--- src/rtl/harmonic_mean_ctrl.sv ---
// Four-channel harmonic-mean sequencer: 4/(1/x1+1/x2+1/x3+1/x4) on one shared restoring divider.
// Optional hit counters (stat_done, stat_zero) are enabled by defining HARMONIC_MEAN_CTRL_STATS_EN.
//
// state      | meaning
// -----------+----------------------------------------------------------
// S_COLLECT  | accept one sample per channel, ch_ready = ~captured
// S_CHECK    | zero-sample screen; zero -> S_OUT, else start reciprocals
// S_RECIP_LD | load divider with 2^(2DW-1) / x[idx]
// S_RECIP    | N divider iterations; accumulate reciprocal into sum
// S_FINAL_LD | load divider with 2^(2DW+1) / sum
// S_FINAL    | N divider iterations; saturate quotient into result
// S_OUT      | hold result/zero_err valid until result_ready

module harmonic_mean_ctrl #(
   parameter int DW = 16
) (
   input  logic            clk,
   input  logic            reset,
   input  logic [4*DW-1:0] ch_data,
   input  logic [3:0]      ch_valid,
   output logic [3:0]      ch_ready,
   output logic [DW-1:0]   result,
   output logic            result_valid,
   input  logic            result_ready,
   output logic            zero_err
`ifdef HARMONIC_MEAN_CTRL_STATS_EN
   ,
   output logic [31:0]     stat_done,
   output logic [31:0]     stat_zero
`endif
);

   localparam int N  = 2*DW + 2;
   localparam int CW = $clog2(N);
   localparam logic [N-1:0]  RECIP_DVD = N'(1) << (2*DW - 1);
   localparam logic [N-1:0]  FINAL_DVD = N'(1) << (2*DW + 1);
   localparam logic [CW-1:0] CNT_LOAD  = CW'(N - 1);

   typedef enum logic [2:0] {
      S_COLLECT,
      S_CHECK,
      S_RECIP_LD,
      S_RECIP,
      S_FINAL_LD,
      S_FINAL,
      S_OUT
   } state_t;

   state_t          state, state_n;
   logic [3:0]      captured, captured_n, ch_ready_n, xfer;
   logic [DW-1:0]   x [4];
   logic [1:0]      idx;
   logic [N-1:0]    sum, rem, quo, dvs;
   logic [N-1:0]    trial, rem_n, quo_n;
   logic [CW-1:0]   cnt;
   logic            ge, tc, any_zero, accept;

   assign xfer         = ch_valid & ch_ready;
   assign result_valid = (state == S_OUT);
   assign accept       = result_valid & result_ready;
   assign tc           = (cnt == '0);

   always_comb begin
      any_zero = 1'b0;
      for (int i = 0; i < 4; i++)
         if (x[i] == '0) any_zero = 1'b1;
   end

   // One restoring step: shift the next dividend bit into the remainder, subtract if it fits.
   always_comb begin
      trial = {rem[N-2:0], quo[N-1]};
      ge    = (trial >= dvs);
      rem_n = ge ? (trial - dvs) : trial;
      quo_n = {quo[N-2:0], ge};
   end

   always_comb begin
      state_n    = state;
      captured_n = captured;
      case (state)
         S_COLLECT: begin
            captured_n = captured | xfer;
            if (&captured) state_n = S_CHECK;
         end
         S_CHECK:    state_n = any_zero ? S_OUT : S_RECIP_LD;
         S_RECIP_LD: state_n = S_RECIP;
         S_RECIP:    if (tc) state_n = (idx == 2'd3) ? S_FINAL_LD : S_RECIP_LD;
         S_FINAL_LD: state_n = S_FINAL;
         S_FINAL:    if (tc) state_n = S_OUT;
         S_OUT: begin
            if (result_ready) begin
               state_n    = S_COLLECT;
               captured_n = '0;
            end
         end
         default:    state_n = S_COLLECT;
      endcase
      ch_ready_n = (state_n == S_COLLECT) ? ~captured_n : 4'b0000;
   end

   // ch_ready is registered so it reads 0 in the cycle right after reset.
   always_ff @(posedge clk) begin
      if (reset) begin
         state    <= S_COLLECT;
         captured <= '0;
         ch_ready <= '0;
      end else begin
         state    <= state_n;
         captured <= captured_n;
         ch_ready <= ch_ready_n;
      end
   end

   always_ff @(posedge clk) begin
      if (reset) begin
         for (int i = 0; i < 4; i++) x[i] <= '0;
         result   <= '0;
         zero_err <= 1'b0;
         idx      <= '0;
         sum      <= '0;
         rem      <= '0;
         quo      <= '0;
         dvs      <= '0;
         cnt      <= '0;
      end else begin
         for (int i = 0; i < 4; i++)
            if (xfer[i]) x[i] <= ch_data[i*DW +: DW];
         case (state)
            S_CHECK: begin
               if (any_zero) begin
                  result   <= '0;
                  zero_err <= 1'b1;
               end else begin
                  sum <= '0;
                  idx <= '0;
               end
            end
            S_RECIP_LD: begin
               rem <= '0;
               quo <= RECIP_DVD;
               dvs <= N'(x[idx]);
               cnt <= CNT_LOAD;
            end
            S_RECIP: begin
               rem <= rem_n;
               quo <= quo_n;
               cnt <= cnt - CW'(1);
               if (tc) begin
                  sum <= sum + quo_n;
                  idx <= idx + 2'd1;
               end
            end
            S_FINAL_LD: begin
               rem <= '0;
               quo <= FINAL_DVD;
               dvs <= sum;
               cnt <= CNT_LOAD;
            end
            S_FINAL: begin
               rem <= rem_n;
               quo <= quo_n;
               cnt <= cnt - CW'(1);
               if (tc) begin
                  result   <= (|quo_n[N-1:DW]) ? {DW{1'b1}} : quo_n[DW-1:0];
                  zero_err <= 1'b0;
               end
            end
            default: ;
         endcase
      end
   end

`ifdef HARMONIC_MEAN_CTRL_STATS_EN
   always_ff @(posedge clk) begin
      if (reset) begin
         stat_done <= '0;
         stat_zero <= '0;
      end else if (accept) begin
         stat_done <= stat_done + 32'd1;
         if (zero_err) stat_zero <= stat_zero + 32'd1;
      end
   end
`else
   logic unused_accept;
   assign unused_accept = accept;
`endif

endmodule
--- config.mk ---
export PLATFORM = asap7
export DESIGN_NAME = harmonic_mean_ctrl
export DESIGN_NICKNAME = d
export VERILOG_FILES = /design/src/rtl/harmonic_mean_ctrl.sv
export SDC_FILE = /design/constraint.sdc
export NUM_CORES = 1
export LEC_CHECK = 0
export BUFFER_PORTS_ARGS = -buffer_cell BUFx2_ASAP7_75t_R
export CORE_ASPECT_RATIO = 1.75
export CORE_MARGIN = 2
export CORE_UTILIZATION = 50
export CORNER = BC
export DETAILED_ROUTE_END_ITERATION = 10
export PLACE_DENSITY = 0.82
export SLEW_MARGIN = 40
export SYNTH_ARGS = -nofsm -noshare
export SYNTH_HDL_FRONTEND = slang
export SYNTH_SLANG_ARGS = --single-unit
--- constraint.sdc ---
# times in ps, capacitances in fF
create_clock -name clk -period 590 [get_ports clk]
set_clock_uncertainty 15 [all_clocks]
set_input_delay 29.5 -clock clk [delete_from_list [all_inputs] [get_ports clk]]
set_output_delay 29.5 -clock clk [all_outputs]
set_load 1 [all_outputs]
--- asap7_excerpts/config.mk ---
# From asap7/config.mk (excerpt)
# A value set with ?= is a default, which the design's own settings replace.
export DONT_USE_CELLS          = *x1p*_ASAP7* *xp*_ASAP7*
export DONT_USE_CELLS          += SDF* ICG*
export IO_PLACER_H             ?= M4
export IO_PLACER_V             ?= M5
export MIN_ROUTING_LAYER       ?= M2
export MIN_CLK_ROUTING_LAYER   ?= M4
export MAX_ROUTING_LAYER       ?= M7
--- asap7_excerpts/tech.lef ---
# From asap7/lef/asap7_tech_1x_201209.lef (excerpt)
LAYER M1
  TYPE ROUTING ;
  DIRECTION VERTICAL ;
  PITCH 0.036 ;
  WIDTH 0.018 ;
END M1
LAYER M2
  TYPE ROUTING ;
  DIRECTION HORIZONTAL ;
  WIDTH 0.018 ;
  PITCH 0.045 0.036 ;
END M2
LAYER M3
  TYPE ROUTING ;
  DIRECTION VERTICAL ;
  PITCH 0.036 ;
  WIDTH 0.018 ;
END M3
LAYER M4
  TYPE ROUTING ;
  DIRECTION HORIZONTAL ;
  PITCH 0.048 ;
  WIDTH 0.024 ;
END M4
LAYER M5
  TYPE ROUTING ;
  DIRECTION VERTICAL ;
  PITCH 0.048 ;
  WIDTH 0.024 ;
END M5
LAYER M6
  TYPE ROUTING ;
  DIRECTION HORIZONTAL ;
  PITCH 0.064 ;
  WIDTH 0.032 ;
END M6
LAYER M7
  TYPE ROUTING ;
  DIRECTION VERTICAL ;
  PITCH 0.064 ;
  WIDTH 0.032 ;
  TYPE ROUTING ;
  DIRECTION VERTICAL ;
END M7
# From asap7/lef/asap7sc7p5t_28_R_1x_220121a.lef (excerpt)
SITE asap7sc7p5t
  CLASS CORE ;
  SIZE 0.054 BY 0.270 ;
END asap7sc7p5t
--- asap7_excerpts/setRC.tcl ---
# From asap7/setRC.tcl (excerpt)
# kohm/um and fF/um, for estimates until the routed wires are extracted.
set_layer_rc -layer M2 -resistance 4.62311E-02 -capacitance 1.84542E-01
set_layer_rc -layer M3 -resistance 3.63251E-02 -capacitance 1.53955E-01
set_layer_rc -layer M4 -resistance 2.03083E-02 -capacitance 1.89434E-01
set_layer_rc -layer M5 -resistance 1.93005E-02 -capacitance 1.71593E-01
set_layer_rc -layer M6 -resistance 1.18619E-02 -capacitance 1.76146E-01
set_layer_rc -layer M7 -resistance 1.25311E-02 -capacitance 1.47030E-01
set_wire_rc -signal -resistance 3.23151E-02 -capacitance 1.73323E-01
set_wire_rc -clock -resistance 5.13971E-02 -capacitance 1.44549E-01
--- asap7_excerpts/cells.lib ---
/* An excerpt, not the whole library; the values are those that the flow read. It holds, for a
   selection of cell families, the type with the most total area after synthesis (run 1). It also
   covers part of the worst setup path after layout (run 1). Delay tables are given for some arcs of
   that path, cut to the rows and columns near its slews and loads. Where several tables fit an
   arc's edges, the slowest sets its delay; tables that set no delay on this path are left out.
   Units and nominal conditions, the same in each file, are given once. Everything else is left out.
   */
/* asap7/lib/NLDM/asap7sc7p5t_AO_RVT_FF_nldm_211120.lib.gz */
library (asap7sc7p5t_AO_RVT_FF_nldm_211120) {
  delay_model : table_lookup;
  capacitive_load_unit (1,ff);
  leakage_power_unit : "1pW";
  time_unit : "1ps";
  voltage_unit : "1V";
  input_threshold_pct_fall : 50;
  input_threshold_pct_rise : 50;
  nom_temperature : 0;
  nom_voltage : 0.77;
  output_threshold_pct_fall : 50;
  output_threshold_pct_rise : 50;
  slew_lower_threshold_pct_fall : 10;
  slew_lower_threshold_pct_rise : 10;
  slew_upper_threshold_pct_fall : 90;
  slew_upper_threshold_pct_rise : 90;
  operating_conditions (PVT_0P77V_0C) {
    process : 1;
    temperature : 0;
    voltage : 0.77;
  }
  lu_table_template (delay_template_7x7_x1) {
    variable_1 : input_net_transition;
    variable_2 : total_output_net_capacitance;
  }
  cell (AO21x1_ASAP7_75t_R) {
    area : 0.08748;
    pin (Y) {
      direction : output;
      function : "(A1 * A2) + (B)";
      timing () {
        related_pin : "A2";
        timing_sense : positive_unate;
        timing_type : combinational;
        cell_fall (delay_template_7x7_x1) {
          index_1 ("10, 20");
          index_2 ("0.72, 1.44");
          values ( \
            "14.8948, 17.0571", \
            "17.4909, 19.6835" \
          );
        }
      }
    }
    pin (A1) {
      direction : input;
      capacitance : 0.620008;
    }
    pin (A2) {
      direction : input;
      capacitance : 0.634173;
    }
    pin (B) {
      direction : input;
      capacitance : 0.634463;
    }
  }
}
/* asap7/lib/NLDM/asap7sc7p5t_OA_RVT_FF_nldm_211120.lib.gz */
library (asap7sc7p5t_OA_RVT_FF_nldm_211120) {
  cell (OA21x2_ASAP7_75t_R) {
    area : 0.10206;
    leakage_power () {
      value : 118.393;
    }
    pin (Y) {
      direction : output;
      function : "(A1 * B) + (A2 * B)";
    }
    pin (A1) {
      direction : input;
      capacitance : 0.618357;
    }
    pin (A2) {
      direction : input;
      capacitance : 0.64849;
    }
    pin (B) {
      direction : input;
      capacitance : 0.636321;
    }
  }
}
/* asap7/lib/NLDM/asap7sc7p5t_SIMPLE_RVT_FF_nldm_211120.lib.gz */
library (asap7sc7p5t_SIMPLE_RVT_FF_nldm_250407) {
  lu_table_template (delay_template_7x7) {
    variable_1 : input_net_transition;
    variable_2 : total_output_net_capacitance;
  }
  cell (AND3x1_ASAP7_75t_R) {
    area : 0.08748;
    pin (Y) {
      direction : output;
      function : "(A * B * C)";
      timing () {
        related_pin : "C";
        timing_sense : positive_unate;
        timing_type : combinational;
        cell_rise (delay_template_7x7) {
          index_1 ("10, 20");
          index_2 ("0.72, 1.44, 2.88");
          values ( \
            "17.804, 20.4043, 24.8589", \
            "19.0026, 21.6116, 26.0782" \
          );
        }
      }
    }
    pin (A) {
      direction : input;
      capacitance : 0.653322;
    }
    pin (B) {
      direction : input;
      capacitance : 0.612447;
    }
    pin (C) {
      direction : input;
      capacitance : 0.645417;
    }
  }
  cell (MAJx2_ASAP7_75t_R) {
    area : 0.13122;
    pin (Y) {
      direction : output;
      function : "(A * B) + (A * C) + (B * C)";
      timing () {
        related_pin : "C";
        timing_sense : positive_unate;
        timing_type : combinational;
        when : "(A * !B)";
        cell_rise (delay_template_7x7) {
          index_1 ("20, 40, 80");
          index_2 ("1.44, 2.88, 5.76");
          values ( \
            "20.1717, 22.7621, 27.18", \
            "23.0946, 25.7364, 30.2163", \
            "27.2113, 29.942, 34.5037" \
          );
        }
      }
    }
    pin (A) {
      direction : input;
      capacitance : 0.660089;
    }
    pin (B) {
      direction : input;
      capacitance : 1.2507;
    }
    pin (C) {
      direction : input;
      capacitance : 1.07706;
    }
  }
  cell (OR3x1_ASAP7_75t_R) {
    area : 0.08748;
    pin (Y) {
      direction : output;
      function : "(A) + (B) + (C)";
      timing () {
        related_pin : "A";
        timing_sense : positive_unate;
        timing_type : combinational;
        cell_fall (delay_template_7x7) {
          index_1 ("5, 10, 20");
          index_2 ("0.72, 1.44, 2.88");
          values ( \
            "17.9991, 20.5635, 24.8166", \
            "19.2306, 21.7854, 26.045", \
            "22.079, 24.6317, 28.8915" \
          );
        }
      }
    }
    pin (A) {
      direction : input;
      capacitance : 0.653695;
    }
    pin (B) {
      direction : input;
      capacitance : 0.613187;
    }
    pin (C) {
      direction : input;
      capacitance : 0.646268;
    }
  }
  cell (XNOR2x2_ASAP7_75t_R) {
    area : 0.16038;
    cell_leakage_power : 154.365;
    leakage_power () {
      value : 154.365;
    }
    pin (Y) {
      direction : output;
      function : "(A * B) + (!A * !B)";
    }
    pin (A) {
      direction : input;
      capacitance : 1.08224;
    }
    pin (B) {
      direction : input;
      capacitance : 1.01434;
    }
  }
}
/* asap7/lib/NLDM/asap7sc7p5t_SEQ_RVT_FF_nldm_220123.lib */
library (asap7sc7p5t_SEQ_RVT_FF_nldm_220123) {
  cell (DFFHQNx1_ASAP7_75t_R) {
    area : 0.2916;
    leakage_power () {
      value : 150.698;
    }
    pin (QN) {
      direction : output;
      function : "IQN";
    }
    pin (CLK) {
      direction : input;
      capacitance : 0.52201;
    }
    pin (D) {
      direction : input;
      capacitance : 0.62135;
    }
    ff (IQN,IQNN) {
      clocked_on : "CLK";
      next_state : "!D";
    }
  }
}
# Word level (Yosys, flattened, before mapping)
# Memories as Yosys holds them, arrays and structs flattened. A register that Yosys moved wholly into a read port is not among the register bits.
# Index checks and enable logic that the tools add are counted.
[totals]
reg_bits = 171
ram_bits = 64
input_bits = 71
output_inout_bits = 22
word_cells = 106
mem_count = 1
[classes]
n_addsub = 4
magnitude_cmp = 1
n_eq_ne = 11
n_mux = 51
n_bitwise = 8
reduce_logical = 19
[mem_list]
columns = ["memory", "depth", "width", "read_ports", "rd_ports_with_merged_regs", "wr", "line_no", "text"]
rows = [
  ["x", 4, 16, 5, 1, 4, "51", "logic [DW-1:0] x [4];"],
]
[op_table]
columns = ["op", "n"]
rows = [
  ["case mux 34 bit (2 select lines)", 2],
  ["2-to-1 mux 16 bit", 7],
  ["case mux 34 bit (3 select lines)", 1],
  ["2-to-1 mux 34 bit", 2],
  ["case mux 33 bit (2 select lines)", 1],
  ["zero test 16 bit", 4],
  ["adder 34 bit", 1],
  [">= comparator 34 bit", 1],
  ["2-to-1 mux 33 bit", 1],
  ["subtractor 33 bit", 1],
  ["case mux 16 bit (2 select lines)", 1],
  ["case mux 3 bit (7 select lines)", 1],
  ["2-to-1 mux 1 bit", 20],
  ["2-to-1 mux 3 bit", 6],
  ["OR reduction 18 bit", 1],
  ["case mux 6 bit (2 select lines)", 1],
  ["equality test 3 bit, second input constant", 3],
  ["2-to-1 mux 2 bit", 4],
  ["inequality test 2 bit, second input constant", 4],
  ["case mux 4 bit (2 select lines)", 1],
  ["nonzero test 2 bit", 4],
  ["equality test 3 x 2 -> 1 bit, second input constant", 2],
  ["zero test 3 bit", 2],
  ["zero test 6 bit", 1],
  ["16 further kinds", 22],
]

# Longest topological paths before layout
# Gate-level depths: netlist (run 1).
# An unclocked memory read counts as a cell.
[depth]
ltp_word = 11
depth_mapped = 27
ltp_nobuf = 24

# Least setup slack after synthesis (run 1)
# Ideal clock, no wire load.
[synth_timing]
path_type = "register -> register"
startpoint = "register dvs[0]"
endpoint = "register sum[30]"
setup_time_ps = 15.1
t_arrival_ps = 566.4
required_time_ps = 559.9
setup_slack_ps = -6.6
path_stages_with_launch = 28
path_buffers = 3
period_less_slack_ps = 596.6
cell_sequence = "DFFHQNx1 -> INVx1 -> AND2x2 -> FAx1 -> MAJx2 -> OAI21x1 -> AO21x1 -> AO21x1 -> AOI21x1 -> OR3x1 -> BUFx3 -> BUFx2 -> BUFx2 -> AND2x2 -> FAx1 -> MAJx2 -> AO21x1 -> AO32x1 -> OA21x2 -> OA211x2 -> OA31x2 -> OA211x2 -> OR3x1 -> OA21x2 -> OA21x2 -> XOR2x2 -> AND3x1 -> AO21x1"
[synth_between]
elab_chain_cells = 4
[synth_rtl]
columns = ["element", "line_no", "text"]
rows = [
  ["start: declaration", "53", "logic [N-1:0] sum, rem, quo, dvs;"],
  ["start signal: assignment", "141", "dvs <= N'(x[idx]);"],
  ["start signal: assignment", "156", "dvs <= sum;"],
  [">= comparator 34 bit", "72", "ge = (trial >= dvs);"],
  ["adder 34 bit", "149", "sum <= sum + quo_n;"],
  ["2-to-1 mux 34 bit", "148", "if (tc) begin"],
  ["case mux 34 bit (2 select lines)", "128", "case (state)"],
  ["end signal: assignment", "149", ""],
  ["end: declaration", "53", ""],
]
# Every way passes these cells. The select of a mux whose other input is x is not followed.
# A chain may end at the register's enable or synchronous reset.

# Final worst setup path (run 1)
# Same ends and word-level chain as after synthesis.

# The excerpt's cells in the synthesized netlist (run 1)
[synth_cell_usage]
columns = ["cell_type", "n", "area_um2"]
rows = [
  ["DFFHQNx1", 237, 69.109],
  ["XNOR2x2", 87, 13.953],
  ["OA21x2", 112, 11.431],
  ["AO21x1", 97, 8.486],
  ["MAJx2", 61, 8.004],
  ["OR3x1", 60, 5.249],
  ["AND3x1", 44, 3.849],
  ["other types (34)", 1044, 100.267],
  ["total", 1742, 220.348],
]

# Worst setup path after layout (run 1), arc by arc
# Extracted parasitics: loads include the wires, and delays are computed at the effective capacitance, not at the whole load.
[layout_path_start]
path_type = "register -> register"
launch_clk_at_ps = 61.6
[layout_path_arcs]
columns = ["cell_type", "pins", "edges", "input_wire_delay_ps", "input_slew_ps", "fanout", "output_load_fF", "arc_delay_ps"]
rows = [
  ["DFFHQNx1", "CLK->QN", "rise->rise", 0.0, 15.2, 3, 3.54, 47.3],
  ["INVx1", "A->Y", "rise->fall", 0.4, 30.3, 4, 3.25, 17.3],
  ["AND2x2", "B->Y", "fall->fall", 0.6, 23.3, 1, 2.24, 20.7],
  ["FAx1", "CI->CON", "fall->rise", 0.3, 10.3, 2, 2.45, 24.2],
  ["MAJx2", "C->Y", "rise->rise", 0.1, 46.5, 2, 2.43, 25.5],
  ["OAI21x1", "A2->Y", "rise->fall", 0.2, 13.0, 2, 1.44, 9.0],
  ["AO21x1", "A2->Y", "fall->fall", 0.1, 14.5, 2, 1.35, 17.9],
  ["AO21x1", "A1->Y", "fall->fall", 0.1, 10.3, 3, 3.10, 22.2],
  ["AOI21x1", "A1->Y", "fall->rise", 0.2, 19.0, 1, 0.68, 9.2],
  ["OR3x2", "C->Y", "rise->rise", 0.1, 15.8, 2, 2.40, 17.0],
  ["AND2x2", "B->Y", "rise->rise", 0.4, 10.4, 1, 1.72, 16.6],
  ["FAx1", "CI->CON", "rise->fall", 0.1, 9.3, 2, 2.73, 20.5],
  ["MAJx2", "C->Y", "fall->fall", 0.3, 37.1, 1, 0.72, 25.3],
  ["AO21x1", "B->Y", "fall->fall", 0.1, 8.2, 2, 1.47, 17.9],
  ["AO32x1", "A1->Y", "fall->fall", 0.2, 11.7, 3, 3.03, 27.2],
  ["OA21x2", "A1->Y", "fall->fall", 0.2, 20.1, 2, 1.97, 21.1],
  ["OA211x2", "A1->Y", "fall->fall", 0.1, 9.7, 3, 2.96, 26.1],
  ["OA31x2", "A2->Y", "fall->fall", 0.3, 15.2, 3, 2.76, 21.3],
  ["OA211x2", "A1->Y", "fall->fall", 0.3, 13.3, 3, 3.10, 27.1],
  ["OR3x1", "A->Y", "fall->fall", 0.3, 15.6, 2, 2.19, 25.5],
  ["OA21x2", "A2->Y", "fall->fall", 0.2, 16.3, 3, 3.18, 22.9],
  ["OA21x2", "A2->Y", "fall->fall", 0.5, 12.9, 1, 1.36, 19.0],
  ["XOR2x2", "B->Y", "fall->rise", 0.2, 8.0, 2, 1.98, 25.7],
  ["AND3x1", "C->Y", "rise->rise", 0.2, 11.2, 1, 0.69, 17.8],
  ["AO21x1", "B->Y", "rise->rise", 0.1, 10.7, 1, 0.69, 11.9],
]
[layout_capture]
t_arrival_ps = 603.7
required_time_ps = 627.9
setup_slack_ps = 24.1

==> results.yml, run 1 <==
sta:
  fin_crit_ps: 566
  relSlewSlack_pct: 46.4
  hold_violations: 0
  setup_viol: 0
  fin_ws_ps: 24.1
  rsz0062_at_grt: "no"
  setup_tns_ps: 0
  timing.final.crit_share_pct: 95.9
  worst_pin_slew_ps: 171
  drv_slew: 0
  fmaxAchievable_mhz: 1770
global_routing:
  grtUsageTotal_pct: 10.4
  grt_pass1_wl_microns: 8580
  grt-ovfl-total: 0
  grt_pass1_vias: 16300
  grt_max_degree: 64
logic_synthesis:
  syn_nets: 1815
  syn_area_per_cell_sq_um: 0.126
  ys.flop_type: "DFFHQNx1"
  async_flop_share_pct: 0
  syn_inst: 1742
  ys_types: 41
  seq_area_frac_synth_pct: 31.4
  ys_seq_elements: 237
  syn_area_sq_um: 220
  yosys_warnings: 1
route:
  wl_m4_microns: 535
  viasPerCell: 7.77
  drtIter0Drc: 523
  drc_errors: 0
  routed_wl_microns: 5580
  vias: 17200
  wl_per_cell_microns: 2.52
  wl_m2_microns: 1600
  first_pass_iters: 4
  wl_m3_microns: 3150
  ant_nets: 0
cts:
  htree_levels: 1
  numCtsBuffers: 13
  cts_tree: "built"
  clk_latency_ps: 66
  clock-sinks: 237
  clockBufferDepth: 3
  path_clk_slew_ps: 19
  root_buffer: "BUFx8"
  cts_setup_buffers: 0
critical_path:
  critPathKind: "flop to flop"
  crit_chain: "INVx1 > AND2x2 > FAx1 > MAJx2 > OAI21x1 > AO21x1 > AO21x1 > AOI21x1 > OR3x2 > AND2x2 > FAx1 > MAJx2 > AO21x1 > AO32x1 > OA21x2 > OA211x2 > OA31x2 > OA211x2 > OR3x1 > OA21x2 > OA21x2 > XOR2x2 > AND3x1 > AO21x1"
  cp_slowest_cell: "DFFHQNx1"
  cp.required_ps: 628
  cp-end-kind: "flop"
  path_common_cell: "AO21x1"
  cp_slowest_stage_delay_ps: 47
  arrival_ps: 604
  critPathLaunchType: "flop"
  cp_max_fo: 4
cells_and_area:
  drive_gt1_share_pct: 45.9
  nets: 2079
  area.growth.synth_to_final_pct: 13.4
  final_common_cell: "BUFx2"
  diodes: 0
  final_cell_mix: "BUFx2, DFFHQNx1, INVx1"
placement:
  port_buffers: 92
  gp_congestion: 0.620
  post-place-ws_ps: 30.5
  dp_hpwl_microns: 3710
pwr:
  p_per_area_nw_per_um2: 6910
  peakVddDrop_mv: 2.96
  p_leak_nw: 173
die:
  fp.dieH_microns: 31.8
  io_pins: 93
  die_w_microns: 19.9
  fp.coreArea_sq_um: 434
  rows: 102
  dieArea_sq_um: 631
  initial_core_util_pct: 50.7
job:
  cap_violations: 0
status:
  outcome: "finished clean"
worst_hold_path:
  holdCritPathClass: "primary input to flop"
[cell families (layout without fill, tap and decap cells)]
logic type / Yosys count / in the layout / synth area share, %
flip-flops: 237 / 237 / 31.4
buffers and inverters: 334 / 604 / 8.31
adder cells (fa/ha/maj): 63 / 63 / 3.82
AO/OA/AOI/OAI: 504 / 504 / 26.7
XOR/XNOR: 146 / 146 / 10.7
AND/OR/NAND/NOR: 458 / 458 / 19.1
[synthesized netlist by cell type (3+ instances only)]
library cell / n / area [sq um]
OR3x1: 60 / 5.25
AND5x1: 12 / 1.40
BUFx3: 4 / 0.350
AND2x2: 114 / 9.97
XNOR2x2: 87 / 14.0
AO22x1: 69 / 9.05
OR4x1: 4 / 0.408
OA21x2: 112 / 11.4
OA211x2: 58 / 6.77
XNOR2x1: 7 / 1.22
OAI21x1: 33 / 3.85
AOI211x1: 20 / 3.50
XOR2x2: 51 / 8.18
AOI21x1: 14 / 1.63
AO221x1: 6 / 0.875
MAJx2: 61 / 8.00
OR2x2: 35 / 3.06
OAI22x1: 51 / 7.44
OR5x1: 3 / 0.350
INVx1: 209 / 9.14
BUFx2: 121 / 8.82
NAND3x1: 15 / 2.41
DFFHQNx1: 237 / 69.1
AO21x1: 97 / 8.49
AND3x1: 44 / 3.85
NAND2x1: 85 / 7.44
AO32x1: 31 / 3.62
NOR2x1: 64 / 5.60
AND4x1: 20 / 2.04
[path summary, 6_finish.rpt]
path / from / endpoint / slack [ps] / cells past startpoint
setup / recovery: dvs[0] / sum[30] / 24 / 24
hold / removal: ch_valid[2] / captured[2] / 2 / 6
setup reg to reg: dvs[0] / sum[30] / 24 / 24
hold reg to reg: dvs[33] / dvs[33] / 21 / 1
[area by class of cell]
cell class | count | area [sq um]
repair buffers | 374 | 27.4
inverters | 209 | 9.14
clock buffers | 16 | 4.72
flip-flops and latches | 237 | 69.1
multi-input cells | 1171 | 133
fillers | 1821 | 184
clock inverters | 5 | 0.685
well taps | 204 | 5.95
[state kept, by name (all words and copies together), names as in the netlist, named ones only]
register and cells:
x 64, dvs 34, quo 34, sum 34, rem 33, result 16
cnt 6, captured 4, ch_ready 4, state 3, idx 2, zero_err 1
[metal layers]
metal	part of all wire, %	vias up	GRT usage, %
M1	-	6473	-
M2	29	9306	18.8
M3	56	1277	25.2
M4	9.6	148	1.99
M5	5.2	2	3.52
M6	0	2	0
M7	0.16	-	0.159
[report_power, final]
part / switching [mW] / internal (mW) / leakage [nW]
Sequential: 0.0361 / 0.667 / 39.0
Clock: 0.226 / 0.234 / 5.13
Combinational: 0.262 / 0.302 / 129
Total: 0.524 / 1.20 / 173
[through the flow]
step	util [%]	area (sq um)	total power, mW	cells	hold WS (ps)
2_1_floorplan	-	220	1.16	1742	17.1
3_3_place_gp	51.7	225	1.21	1923	20.5
3_5_place_dp	51.7	225	1.22	1923	20.8
4_1_cts	57.6	250	1.71	2216	0.0503
5_1_grt	57.6	250	1.76	2216	0.196
6_report	57.6	250	1.73	2216	1.74
[repair_timing]
item	in CTS	in global routing
hold endpoints to repair	81	0
hold buffers	272	0
resized for setup	0	0
[critical path: cells and delay by family (launching register included)]
family	cells	cell delay, ps
AO/OA/AOI/OAI	13	253
XOR/XNOR	1	26
adder cells (fa/ha/maj)	4	96
buffers and inverters	1	17
flip-flops	1	47
AND/OR/NAND/NOR	5	98
No activity file was read; power rests on OpenSTA's default activity.
==> inputs of run 2 (changes only) <==
==> constraint.sdc (replaced) <==
# times in ps, capacitances in fF
create_clock -name clk -period 590 [get_ports clk]
set_clock_uncertainty 15 [all_clocks]
set_input_delay 118 -clock clk [delete_from_list [all_inputs] [get_ports clk]]
set_output_delay 118 -clock clk [all_outputs]
set_load 1 [all_outputs]
==> results.yml, run 2 (synthesis results as in run 1) <==
die:
  dieArea_sq_um: 631
  io_pins: 93
  fp.coreArea_sq_um: 434
  fp.dieH_microns: 31.8
  rows: 102
  die_w_microns: 19.9
  initial_core_util_pct: 50.7
global_routing:
  grt_pass1_vias: 14500
  grt-ovfl-total: 0
  grtUsageTotal_pct: 8.90
  grt_pass1_wl_microns: 7360
  grt_max_degree: 64
critical_path:
  cp-end-kind: "flop"
  cp_slowest_cell: "DFFHQNx1"
  critPathLaunchType: "flop"
  regToRegStartpoint: "dvs[0]"
  crit_chain: "INVx1 > AND2x2 > FAx1 > MAJx2 > OAI21x1 > AO21x1 > AO21x1 > AOI21x1 > OR3x2 > AND2x2 > FAx1 > MAJx2 > AO21x1 > AO32x1 > OA21x2 > OA211x2 > OA31x2 > OA211x2 > OR3x1 > OA21x2 > OA21x2 > XOR2x2 > AND3x1 > AO21x1"
  reg2reg_depth: 24
  critPathKind: "flop to flop"
  path_common_cell: "AO21x1"
  critPathTopFamily: "compound AO/OA/AOI/OAI gates"
  ff2ff_setup_slack_ps: 31
  cp.required_ps: 629
  cp_num_buf_inv: 1
  arrival_ps: 598
  cp_max_fo: 4
  cp_slowest_stage_delay_ps: 47
  timing.rr.end: "sum[30]"
cts:
  holdBufCountCts: 0
  clk_latency_ps: 64
  root_buffer: "BUFx8"
  path_clk_slew_ps: 16
  numCtsBuffers: 13
  cts_tree: "built"
  post_cts_resized: 0
  clock-sinks: 237
  htree_levels: 1
  cts_setup_buffers: 0
  clockBufferDepth: 3
pwr:
  peakVddDrop_mv: 2.89
  p_per_area_nw_per_um2: 7110
  p_leak_nw: 159
cells_and_area:
  diodes: 0
  multi_input_area_sq_um: 133
  final_cell_mix: "DFFHQNx1, INVx1, AND2x2"
  regArea_sq_um: 69.1
  utilization_pct: 52.8
  largest_reg_flops: 64
  nets: 1806
  drive_gt1_share_pct: 37.4
  n_fill_cell: 2142
  final_common_cell: "DFFHQNx1"
  area.growth.synth_to_final_pct: 4.14
  largest_register: "x"
sta:
  rsz0062_at_grt: "no"
  fin_crit_ps: 559
  drv_slew: 0
  relSlewSlack_pct: 44.2
  timing.final.crit_share_pct: 94.7
  worst_pin_slew_ps: 179
  setup_tns_ps: 0
  hold_violations: 0
  fmaxAchievable_mhz: 1790
  whs_ps: 21.9
  setup_viol: 0
worst_hold_path:
  min_from: "dvs[33]"
  holdCritPathClass: "flop to flop"
  min_to: "dvs[33]"
  hold_depth: 1
route:
  routed_wl_microns: 4800
  viasPerCell: 7.73
  drtIter0Drc: 379
  first_pass_iters: 4
  vias: 15000
  ant_nets: 0
  drc_errors: 0
  wl_per_cell_microns: 2.47
status:
  outcome: "finished clean"
job:
  cap_violations: 0
placement:
  dp_hpwl_microns: 3740
  gp_congestion: 0.611
  port_buffers: 92
==> run 2: where the power goes <==
group,internal (mW),switching (mW)
clock,0.225,0.208
sequential,0.668,0.0326
combinational,0.260,0.237
total,1.15,0.478
==> run 2: worst max-delay path by stage <==
stage / from / cells past startpoint / slack, ps / endpoint
after floorplan: dvs[0] / 27 / 0.6 / sum[30]
after global placement: dvs[0] / 24 / 39 / sum[30]
after detailed placement: dvs[0] / 24 / 31 / sum[30]
after CTS: dvs[0] / 24 / 36 / sum[30]
after global routing: dvs[0] / 24 / 18 / sum[30]
final: dvs[0] / 24 / 31 / sum[30]
==> run 2: cell type report <==
| cell class | count | area share (%) |
|---|---|---|
| multi-input cells | 1171 | 57.9 |
| flip-flops and latches | 237 | 30.1 |
| inverters | 209 | 3.98 |
| repair buffers | 101 | 3.27 |
| well taps | 204 | 2.59 |
| clock buffers | 18 | 2.07 |
| clock inverters | 1 | 0.0318 |
==> run 2: stage by stage <==
step | instances | power [mW] | instance area, sq um | setup slack, ps
3_3_place_gp | 1922 | 1.21 | 225 | 38.9
3_5_place_dp | 1922 | 1.22 | 225 | 30.9
5_1_grt | 1941 | 1.67 | 229 | 17.8
6_report | 1941 | 1.63 | 229 | 31.1
2_1_floorplan | 1742 | 1.16 | 220 | 0.589
4_1_cts | 1941 | 1.63 | 229 | 35.6
==> run 2: worst reg2reg max path, stage delays in order, from the launching register on <==
cell and delay [ps]:
DFFHQNx1 47, INVx1 18, AND2x2 21, FAx1 25
MAJx2 26, OAI21x1 9, AO21x1 18, AO21x1 22
AOI21x1 10, OR3x2 17, AND2x2 17, FAx1 19
MAJx2 25, AO21x1 18, AO32x1 28, OA21x2 21
OA211x2 26, OA31x2 22, OA211x2 27, OR3x1 26
OA21x2 22, OA21x2 18, XOR2x2 25, AND3x1 18
AO21x1 12
==> run 2: routing by layer <==
| metal | global-route usage [%] | wire length (microns) |
|---|---|---|
| M7 | 0.203 | 13 |
| M6 | 0 | 0 |
| M5 | 2.39 | 187 |
| M4 | 1.86 | 328 |
| M3 | 22.6 | 2840 |
| M2 | 15.2 | 1430 |
==> inputs of run 3 (changes only) <==
- ABC_AREA: unset -> 1
==> results.yml, run 3 <==
die:
  fp.coreArea_sq_um: 418
  fp.dieH_microns: 31.3
  io_pins: 93
  initial_core_util_pct: 50.8
  dieArea_sq_um: 612
  die_w_microns: 19.6
  rows: 100
sta:
  setup_viol: 0
  fmaxAchievable_mhz: 2110
  setup_tns_ps: 0
  whs_ps: 27.4
  hold_violations: 0
  fin_crit_ps: 474
  rsz0062_at_grt: "no"
  timing.final.crit_share_pct: 80.4
  relSlewSlack_pct: 37.6
  fin_ws_ps: 116
  worst_pin_slew_ps: 200
  drv_slew: 0
logic_synthesis:
  yosysTopAreaCell: "DFFHQNx1"
  synth_area_leaders: "DFFHQNx1, AO21x1, INVx1"
  ys.flop_type: "DFFHQNx1"
  synth.most_common_cell: "INVx1"
  seq_area_frac_synth_pct: 32.5
  synthDominantCellAreaShare_pct: 32.5
  ys_seq_elements: 237
  async_flop_share_pct: 0
  synth_common_cells: "INVx1, DFFHQNx1, AO21x1"
  syn_area_per_cell_sq_um: 0.120
  syn_nets: 1845
  ys_types: 40
  syn_inst: 1772
  syn_area_sq_um: 213
  yosys_warnings: 1
critical_path:
  cp-end-kind: "flop"
  critPathKind: "flop to flop"
  cp_slowest_cell: "DFFHQNx1"
  crit_chain: "INVx1 > NAND2x1 > INVx1 > FAx1 > NAND2x2 > AOI21x1 > AOI21x1 > OAI21x1 > NAND2x2 > AOI21x1 > FAx1 > OR4x1 > NAND2x1 > AO21x1 > AO21x1 > AO21x1 > AO21x1 > AOI21x1 > OAI21x1 > OAI21x1 > OAI21x1"
  cp_max_fo: 5
  arrival_ps: 511
  critPathLaunchType: "flop"
  cp_slowest_stage_delay_ps: 42
  cp.required_ps: 627
placement:
  dp_hpwl_microns: 3700
  place_inst: 2000
  port_buffers: 92
  gp_congestion: 0.600
  post-place-ws_ps: 123
route:
  vias: 15000
  viasPerCell: 7.41
  wl_m2_microns: 1430
  drtIter0Drc: 232
  wl_m4_microns: 329
  drc_errors: 0
  first_pass_iters: 4
  wl_per_cell_microns: 2.33
  routed.top_layer: "M5"
  routed_wl_microns: 4720
  ant_nets: 0
  wl_m3_microns: 2830
cts:
  path_clk_slew_ps: 18
  clockBufferDepth: 3
  post_cts_resized: 0
  htree_levels: 1
  clk_latency_ps: 64
  numCtsBuffers: 13
  clock-sinks: 237
  root_buffer: "BUFx8"
  cts_tree: "built"
  holdBufCountCts: 0
  cts_setup_buffers: 0
pwr:
  power.total_mw: 1.58
  pwr-share-comb_pct: 28.8
  p_per_area_nw_per_um2: 7030
  pwr-share-seq_pct: 44.0
  switching_share_pct: 31.9
  p_int_mw: 1.08
  p_leak_nw: 154
  p_sw_mw: 0.506
  pwr-share-clk_pct: 27.2
  peakVddDrop_mv: 3.36
cells_and_area:
  drive_gt1_share_pct: 25.2
  area.growth.synth_to_final_pct: 6.00
  largest_register: "x"
  diodes: 0
  nets: 1888
  final_common_cell: "INVx1"
  final_cells: 2021
  largest_reg_flops: 64
  final_cell_mix: "INVx1, DFFHQNx1, AO21x1"
global_routing:
  grt_max_degree: 79
  grt-ovfl-total: 0
  grt_pass1_vias: 14300
  grt_pass1_wl_microns: 7300
  grtUsageTotal_pct: 9.05
worst_hold_path:
  holdCritPathClass: "flop to flop"
status:
  outcome: "finished clean"
job:
  cap_violations: 0
[run 3: cells by family after synthesis]
| group | after synthesis | synth area share [%] |
|---|---|---|
| xor+xnor | 101 | 7.72 |
| flops | 237 | 32.5 |
| fa+ha+maj | 10 | 0.686 |
| compound gates | 600 | 30.6 |
| simple gates | 461 | 19.8 |
| buf+inv | 363 | 8.60 |
[run 3: final timing paths]
path,startpoint,endpoint,slack (ps),cells past startpoint
min,idx[1],flop,27,1
max reg2reg,dvs[0],sum[28],116,21
max,dvs[0],sum[28],116,21
min reg2reg,idx[1],flop,27,1
[run 3: final cells by class]
class / count / area [sq um]
Clock inverter: 4 / 0.729
Sequential cell: 237 / 69.1
Clock buffer: 17 / 4.23
Multi-Input combinational cell: 1172 / 125
Fill cell: 2120 / 193
Tap cell: 200 / 5.83
Timing Repair Buffer: 102 / 7.58
Inverter: 289 / 12.7
[run 3: metal layers]
metal  vias to the layer above  global-route usage [%]
M1                        5947                       -
M2                        8308                    15.7
M3                         641                    23.6
M4                          74                    1.63
M5                           0                    1.87
M6                           0                       0
M7                           -                       0
[run 3: power groups by stage]
| stage | Clock (mW) | Sequential (mW) | Combinational [mW] |
|---|---|---|---|
| floorplan | 0 | 0.716 | 0.393 |
| global placement | 0 | 0.719 | 0.451 |
| detailed placement | 0 | 0.720 | 0.454 |
| CTS | 0.430 | 0.698 | 0.455 |
| global route | 0.446 | 0.698 | 0.475 |
| finish | 0.430 | 0.697 | 0.457 |
[run 3: critical path: cells and delay by family (launching register included)]
family,cells,cell delay (ps)
AO/OA/AOI/OAI,12,221
adder cells (fa/ha/maj),2,66
buffers and inverters,2,28
flip-flops,1,42
AND/OR/NAND/NOR,5,84
[run 3: metrics by stage]
stage	util (%)	cell area (sq um)
floorplan	-	213
global placement	52.6	220
detailed placement	52.7	220
CTS	53.8	225
global route	53.8	225
finish	53.8	225
